===== src/rtl/ram_arbiter_pkg.sv =====
// ram_arbiter_pkg: master indices, read-owner encoding and counter sizing shared by the arbiter.
package ram_arbiter_pkg;
   localparam int M_CPU = 0;
   localparam int M_AUX = 1;
   typedef logic [1:0] rd_owner_t;
   localparam rd_owner_t RD_NONE = 2'b00;
   localparam rd_owner_t RD_CPU  = 2'b01;
   localparam rd_owner_t RD_AUX  = 2'b10;
   function automatic int cnt_width(int max);
      return (max < 1) ? 1 : $clog2(max + 1);
   endfunction
   function automatic rd_owner_t rd_encode(logic cpu_rd, logic aux_rd);
      return cpu_rd ? RD_CPU : aux_rd ? RD_AUX : RD_NONE;
   endfunction
endpackage


===== src/rtl/arb_wait_counter.sv =====
// arb_wait_counter: saturating count of consecutive denied cycles; at_max opens the override slot.
module arb_wait_counter
   import ram_arbiter_pkg::*;
#(
   parameter int MAX = 8,
   localparam int W = cnt_width(MAX)
) (
   input  logic clk,
   input  logic reset_b,
   input  logic inc,
   input  logic clr,
   output logic at_max
);
   logic [W-1:0] count;
   assign at_max = (count == W'(MAX));
   always_ff @(posedge clk or negedge reset_b) begin
      if (!reset_b) count <= '0;
      else if (clr) count <= '0;
      else if (inc && !at_max) count <= count + 1'b1;
   end
endmodule


===== src/rtl/ram_arbiter.sv =====
// ram_arbiter: shares a single-port RAM between a fixed-priority CPU port and an auxiliary master
// that is guaranteed a slot after MAX_WAIT consecutive denials.
module ram_arbiter
   import ram_arbiter_pkg::*;
#(
   parameter int DSIZE    = 16,
   parameter int ASIZE    = 14,
   parameter int MAX_WAIT = 8
) (
   input  logic             clk,
   input  logic             reset_b,
   input  logic             m0_req,
   input  logic             m1_req,
   input  logic             m0_rnw,
   input  logic             m1_rnw,
   input  logic [ASIZE-1:0] m0_addr,
   input  logic [ASIZE-1:0] m1_addr,
   input  logic [DSIZE-1:0] m0_din,
   input  logic [DSIZE-1:0] m1_din,
   output logic             m0_gnt,
   output logic             m1_gnt,
   output logic             m0_rvalid,
   output logic             m1_rvalid,
   output logic [DSIZE-1:0] m0_rdata,
   output logic [DSIZE-1:0] m1_rdata,
   output logic             ram_cs_b,
   output logic             ram_rnw,
   output logic [ASIZE-1:0] ram_addr,
   output logic [DSIZE-1:0] ram_din,
   input  logic [DSIZE-1:0] ram_dout
);
   logic at_max, inc;
   rd_owner_t rd_owner;
   arb_wait_counter #(.MAX(MAX_WAIT)) u_wait (
      .clk(clk), .reset_b(reset_b), .inc(inc), .clr(!inc), .at_max(at_max)
   );
   // grants are gated by reset so nothing reaches the RAM while it is asserted
   always_comb begin
      m1_gnt   = reset_b && m1_req && (!m0_req || at_max);
      m0_gnt   = reset_b && m0_req && !m1_gnt;
      inc      = m1_req && !m1_gnt;
      ram_cs_b = !(m0_gnt || m1_gnt);
      ram_rnw  = m1_gnt ? m1_rnw  : m0_gnt ? m0_rnw  : 1'b1;
      ram_addr = m1_gnt ? m1_addr : m0_gnt ? m0_addr : '0;
      ram_din  = m1_gnt ? m1_din  : m0_gnt ? m0_din  : '0;
   end
   always_ff @(posedge clk or negedge reset_b) begin
      if (!reset_b) rd_owner <= RD_NONE;
      else rd_owner <= rd_encode(m0_gnt && m0_rnw, m1_gnt && m1_rnw);
   end
   assign m0_rvalid = rd_owner[M_CPU];
   assign m1_rvalid = rd_owner[M_AUX];
   assign m0_rdata  = ram_dout;
   assign m1_rdata  = ram_dout;
endmodule


===== config.mk =====
export PLATFORM = asap7
export DESIGN_NAME = ram_arbiter
export DESIGN_NICKNAME = d
export VERILOG_FILES = /design/src/rtl/ram_arbiter_pkg.sv /design/src/rtl/arb_wait_counter.sv /design/src/rtl/ram_arbiter.sv
export SDC_FILE = /design/constraint.sdc
export NUM_CORES = 1
export LEC_CHECK = 0
export ABC_AREA = 1
export ABC_CLOCK_PERIOD_IN_PS = 421
export BUFFER_PORTS_ARGS = -buffer_cell BUFx4_ASAP7_75t_R
export CAP_MARGIN = 5
export CORE_MARGIN = 1.2
export CORE_UTILIZATION = 28
export CORNER = WC
export DETAILED_ROUTE_END_ITERATION = 8
export GPL_TIMING_DRIVEN = 1
export MAX_ROUTING_LAYER = M5
export PLACE_DENSITY_LB_ADDON = 0.08
export SLEW_MARGIN = 20
export SYNTH_ARGS = -nofsm -noshare
export SYNTH_HDL_FRONTEND = slang
export SYNTH_SLANG_ARGS = --single-unit

===== constraint.sdc =====
# times in ps, capacitances in fF
create_clock -name clk -period 421 [get_ports clk]
set_input_delay 0 -clock clk [delete_from_list [all_inputs] [get_ports clk]]
set_output_delay 0 -clock clk [all_outputs]
set_load 10 [all_outputs]

==> results of run 1 <==
## worst min-delay path by stage
stage          slack (ps)  depth (start not counted)            to         start
2_1_floorplan         -28                          0   rd_owner[0]       reset_b
3_3_place_gp          0.3                          0  m0_rdata[11]  ram_dout[11]
3_5_place_dp          0.3                          0  m0_rdata[11]  ram_dout[11]
4_1_cts               0.3                          0  m0_rdata[11]  ram_dout[11]
5_1_grt               0.3                          0   m1_rdata[2]   ram_dout[2]
6_report              0.3                          0   m1_rdata[0]   ram_dout[0]
## metrics by stage
| step | hold slack [ps] | utilization, % |
|---|---|---|
| after global placement | 0.342 | 42.5 |
| after CTS | 0.342 | 43.4 |
| after global routing | 0.304 | 43.9 |
| final | 0.313 | 43.9 |
| after detailed placement | 0.342 | 42.5 |
| after floorplan | -28.2 | - |
## cell families (layout without fill, tap and decap cells)
logic type      Yosys count  after routing  share of synthesized area [%]
xor+xnor                  2              2                           1.65
flops                     6              6                           11.7
compound gates           36             36                           21.6
simple gates             49             49                           35.2
other cells               1              6                          0.225
buf+inv                  81            157                           29.5
## layout by cell type (no fill, tap or decap), drive strengths merged
cell type	count
OR2	1
TIEHI	6
NAND2	6
AND2	3
OAI21	34
INV	39
DFFASRHQN	6
BUF	118
AOI21	2
XOR2	2
NOR2	8
NAND3	31
## final cells by class
type,count,area (um^2),share of cell area (%)
tap,60,1.75,5.96
tie,6,0.262,0.894
sequential,6,2.27,7.75
multi-input combinational,87,11.4,38.7
clock buffer,3,0.219,0.745
timing repair buffer,115,11.7,39.9
inverter,39,1.78,6.06
## registers in the layout (all words and copies together) (netlist names)
name,flops
u_wait.count,4
rd_owner,2
## critical path, cell delays in order (launching register included)
cell and delay [ps]:
DFFASRHQNx1 114, NAND2x2 36, OAI21x1 24, BUFx10 52, NAND3x1 35, OAI21x1 21, BUFx4 58
## power groups by stage
stage / Clock [uW] / Combinational, uW / Sequential [uW]
floorplan: 0 / 57.0 / 10.1
global placement: 0 / 61.3 / 10.1
detailed placement: 0 / 61.2 / 10.1
CTS: 10.2 / 62.3 / 9.85
global route: 10.7 / 64.6 / 9.89
finish: 10.1 / 62.1 / 9.86
## per-layer routing
layer  track usage [%]  part of all wire [%]  vias up  routed length (um)
M1                   -                     -      666                   -
M2                10.9                    35      721                 171
M3                9.12                    39      118                 193
M4                2.19                    11      104                  56
M5                3.98                    15        0                  72
M6                   -                     0        0                   0
M7                   -                     0        -                   0
## timing repair
| item | in CTS | in global routing |
|---|---|---|
| resized for setup | 0 | 5 |
| endpoints found under the setup margin | 1 | 30 |
| setup buffers | 2 | 2 |
| pin swaps | 0 | 1 |
| hold endpoints to repair | 8 | 0 |
| hold buffers | 4 | 0 |
==> results.py, run 1 <==
metrics = {
    "timing": {
        "rsz0062_at_grt": "false",
        "post-route-min-period_ps": 402,
        "finalSetupViolCount": 0,
        "fin_crit_sh_pct": 95.5,
        "setup_ws_ps": 18.8,
        "slew_headroom_pct": 72.2,
        "clock_skew_ps": 3.25,
        "tightest_slew_ps": 89.0,
        "timing.fmax_mhz": 2490,
        "hold_violations": 0,
        "finalSetupTns_ps": 0,
        "finalMaxSlewViolations": 0,
    },
    "route": {
        "drc": 0,
        "postRouteAntennaNets": 0,
        "wirelength_um": 494,
        "viasPerCell": 5.09,
        "routedWlPerCell_um": 1.56,
        "vias": 1609,
        "drtIter0Drc": 20,
        "drt_pass1_iterations": 3,
    },
    "floorplanning": {
        "dieArea_um2": 115,
        "die_h_um": 10.7,
        "start_util_pct": 29.0,
        "die_width_um": 10.7,
        "std_cell_rows": 30,
        "ioPinCount": 150,
        "core_area_um2": 66.9,
    },
    "power_and_ir_drop": {
        "powerDensity_nw_per_um2": 2790,
        "p_sw_share_pct": 50.1,
        "p_int_uw": 40.5,
        "finalPower_uw": 82.0,
        "ir_drop_uv": 508,
        "comb_power_share_pct": 75.7,
        "p_switching_uw": 41.1,
        "p_clk_share_pct": 12.3,
        "p_leak_uw": 0.400,
        "seqPwrFrac_pct": 12.0,
    },
    "synth": {
        "yosysSeqAreaShare_pct": 11.7,
        "async_flop_share_pct": 100,
        "ys_types": 19,
        "ys_warn_count": 1,
        "synth.area.top_cells": "NAND3x1, OAI21x1, BUFx2",
        "synth_top_area_share_pct": 25.6,
        "netlist_area_um2": 19.4,
        "synth_largest_area_cell": "NAND3x1",
        "synthFlopType": "DFFASRHQNx1",
        "syn_area_per_cell_um2": 0.111,
        "synthCells": 175,
        "synth_seq_cells": 6,
        "synth_most_common_cell": "INVx1",
        "synth_commonest_cells": "INVx1, OAI21x1, BUFx2",
    },
    "critical_path": {
        "crit_type": "flip-flop to output pin",
        "critPathMaxFanout": 23,
        "required_ps": 421,
        "critPathLaunch": "u_wait.count[2]",
        "cp-start-kind": "flip-flop",
        "r2r_start": "u_wait.count[0]",
        "reg2reg_to": "u_wait.count[1]",
        "reg2reg_slack_ps": 52,
        "cp-end-kind": "output pin",
        "worst-r2r-cell-count": 7,
        "cp_data_arrival_time_ps": 402,
        "endpoint": "ram_din[10]",
    },
    "cts": {
        "htreeDepth": 1,
        "clockBufferDepth": 2,
        "clk_pin_slew_ps": 17,
        "cts_tree": "done",
        "clock_sinks": 6,
        "numCtsBuffers": 3,
        "cts_root_buf": "BUFx2",
        "clk_latency_ps": 52,
    },
    "global_routing": {
        "gr-total-overflow": 0,
        "grt_pass1_wl_um": 779,
        "grt_usage_pct": 6.87,
        "grt_pass1_vias": 1587,
        "grt_max_degree": 24,
    },
    "placed_design": {
        "dp_slack_ps": 55.7,
        "portBuffers": 101,
        "gp_congestion": 0.526,
        "place_area_um2": 28.4,
        "dp_hpwl_um": 434,
        "dp.cells": 305,
    },
    "finish": {
        "instances_no_fill": 316,
        "fillerInstances": 372,
        "area_delta_synth_final_pct": 51.2,
        "diodes": 0,
        "layout.nets": 340,
        "fin_area_um2": 29.3,
        "drive_gt1_share_pct": 51.6,
    },
    "status": {
        "status": "finished, final reports clean",
    },
    "hold_path": {
        "hold_path.class": "primary input to output pin",
    },
    "flow_run": {
        "maxCapViolations": 0,
    },
}
(Power assumes the default switching activity.)
==> run 2, diff against run 1 <==
==> constraint.sdc (replaced) <==
# times in ps, capacitances in fF
create_clock -name clk -period 421 [get_ports clk]
set_input_delay 21.05 -clock clk [delete_from_list [all_inputs] [get_ports clk]]
set_output_delay 21.05 -clock clk [all_outputs]
set_load 10 [all_outputs]
==> run 2 against run 1 <==
Compared with the run above: die area unchanged; wire length up 3.2%; register-to-register slack improved by 38 ps.
==> results.py, run 2 (synthesis gave the netlist of run 1 again) <==
metrics = {
    "status": {
        "status": "finished, final reports clean",
    },
    "critical_path": {
        "path_cells": "NAND2x2 -> OAI21x1 -> BUFx10 -> NAND3x1 -> OAI21x1 -> BUFx4f",
        "reg2reg_slack_ps": 90,
        "critPathMaxFanout": 22,
        "crit_type": "flip-flop to output pin",
        "cp_top_family": "flip-flops",
        "cpPeakStageDelay_ps": 111,
        "critPathLaunch": "u_wait.count[1]",
        "cp-end-kind": "output pin",
        "cp_data_arrival_time_ps": 392,
        "crit_top_cell": "OAI21x1",
        "cp-start-kind": "flip-flop",
        "required_ps": 400,
        "slowest_stage": "DFFASRHQNx1",
        "path_buf_inv": 2,
        "r2r_start": "u_wait.count[1]",
    },
    "floorplanning": {
        "start_util_pct": 29.0,
        "die_h_um": 10.7,
        "dieArea_um2": 115,
        "std_cell_rows": 30,
        "die_width_um": 10.7,
        "ioPinCount": 150,
        "core_area_um2": 66.9,
    },
    "hold_path": {
        "hp-start": "m0_rnw",
        "hold_path.class": "primary input to flip-flop",
    },
    "finish": {
        "final_common_cell": "BUFx4",
        "reg_top3": "u_wait.count (4), rd_owner (2)",
        "drive_gt1_share_pct": 51.8,
        "layout.nets": 339,
        "fin_area_um2": 29.9,
        "regMostFlops": "u_wait.count",
        "final_cell_mix": "BUFx4, INVx1, OAI21x1, NAND3x1, BUFx4f",
        "diodes": 0,
        "area_delta_synth_final_pct": 53.9,
        "largest_register_ffs": 4,
    },
    "placed_design": {
        "dp_hpwl_um": 443,
        "portBuffers": 101,
        "gp_congestion": 0.546,
        "place_area_um2": 28.4,
    },
    "route": {
        "drtIter0Drc": 27,
        "drc": 0,
        "routedWlPerCell_um": 1.62,
        "m3_length_um": 204,
        "drt_pass1_iterations": 2,
        "m2_length_um": 182,
        "wl_m4_um": 59,
        "viasPerCell": 5.15,
        "postRouteAntennaNets": 0,
        "vias": 1621,
        "wirelength_um": 510,
    },
    "timing": {
        "finalSetupViolCount": 0,
        "finalSetupTns_ps": 0,
        "post-route-min-period_ps": 413,
        "rsz0062_at_grt": "true",
        "finalMaxSlewViolations": 0,
        "hold_violations": 0,
        "clock_skew_ps": 2.61,
        "slew_headroom_pct": 73.2,
        "fin_crit_sh_pct": 98.1,
        "tightest_slew_ps": 85.8,
        "timing.fmax_mhz": 2420,
    },
    "cts": {
        "clockBufferDepth": 2,
        "clk_pin_slew_ps": 18,
        "clock_sinks": 6,
        "cts_root_buf": "BUFx2",
        "cts_tree": "done",
        "htreeDepth": 1,
        "clk_latency_ps": 52,
        "numCtsBuffers": 3,
    },
    "global_routing": {
        "grt_max_degree": 23,
        "gr-total-overflow": 0,
        "grt_pass1_vias": 1695,
        "grt_usage_pct": 7.04,
        "grt_pass1_wl_um": 805,
    },
    "flow_run": {
        "maxCapViolations": 0,
    },
    "power_and_ir_drop": {
        "p_leak_uw": 0.410,
        "ir_drop_uv": 475,
        "powerDensity_nw_per_um2": 2790,
    },
}
-- run 2: changes by cell type in the layout (fill, tap and decap cells not counted) --
cell     delta
NAND3x1     -1
NAND3x2     +1
BUFx6f      +3
BUFx2       -1
BUFx4f     +21
BUFx3       -1
BUFx4      -23
-- run 2: power breakdown --
part	leakage, uW	switching (uW)	internal [uW]
Clock	0.00283	4.36	5.60
Combinational	0.395	36.9	26.2
Sequential	0.0118	0.737	9.11
-- run 2: layer usage --
metal / share of wire, % / GRT usage [%] / up-vias
M2: 36 / 11.2 / 738
M1: - / - / 663
M7: 0 / - / -
M6: 0 / - / 0
M3: 40 / 9.56 / 123
M4: 12 / 2.37 / 97
M5: 13 / 3.65 / 0
-- run 2: worst paths after layout --
check | endpoint | cells past startpoint
setup / recovery | ram_addr[3] | 6
hold / removal | rd_owner[0] | 2
setup reg to reg | u_wait.count[0] | 6
hold reg to reg | u_wait.count[0] | 3
max in group asynchronous | rd_owner[0] | 3
min in group asynchronous | u_wait.count[1] | 3
-- run 2: cell type report --
type	instances	area, um^2
clock buffers	3	0.219
fillers	369	37.1
tie cells	6	0.262
repair buffers	114	12.1
well taps	60	1.75
flip-flops and latches	6	2.27
multi-input cells	87	11.5
inverters	39	1.78
-- run 2: timing repair --
action                                  in CTS  in global routing
setup buffers                                2                  3
endpoints found under the hold margin        6                  0
endpoints found under the setup margin      32                 31
hold buffers                                 2                  0
pin swaps                                    1                  1
resized for setup                           34                  2
-- run 2: worst reg2reg max path, stage delays in order (launching register included) --
cell	delay [ps]
DFFASRHQNx1	111
NAND2x2	37
OAI21x1	28
BUFx6f	45
NAND2x2	31
NAND2x2	27
NOR2x1	18
-- run 2: stage by stage --
stage / power, uW / hold WS [ps] / cells / utilization, % / worst slack [ps]
2_1_floorplan: 67.1 / -7.20 / 180 / - / 39.7
3_3_place_gp: 71.5 / 26.3 / 305 / 42.5 / 38.6
3_5_place_dp: 71.5 / 26.2 / 305 / 42.5 / 36.8
4_1_cts: 83.5 / 11.3 / 312 / 44.1 / 1.08
5_1_grt: 86.6 / 10.2 / 315 / 44.6 / -7.89
6_report: 83.3 / 11.7 / 315 / 44.6 / 8.02
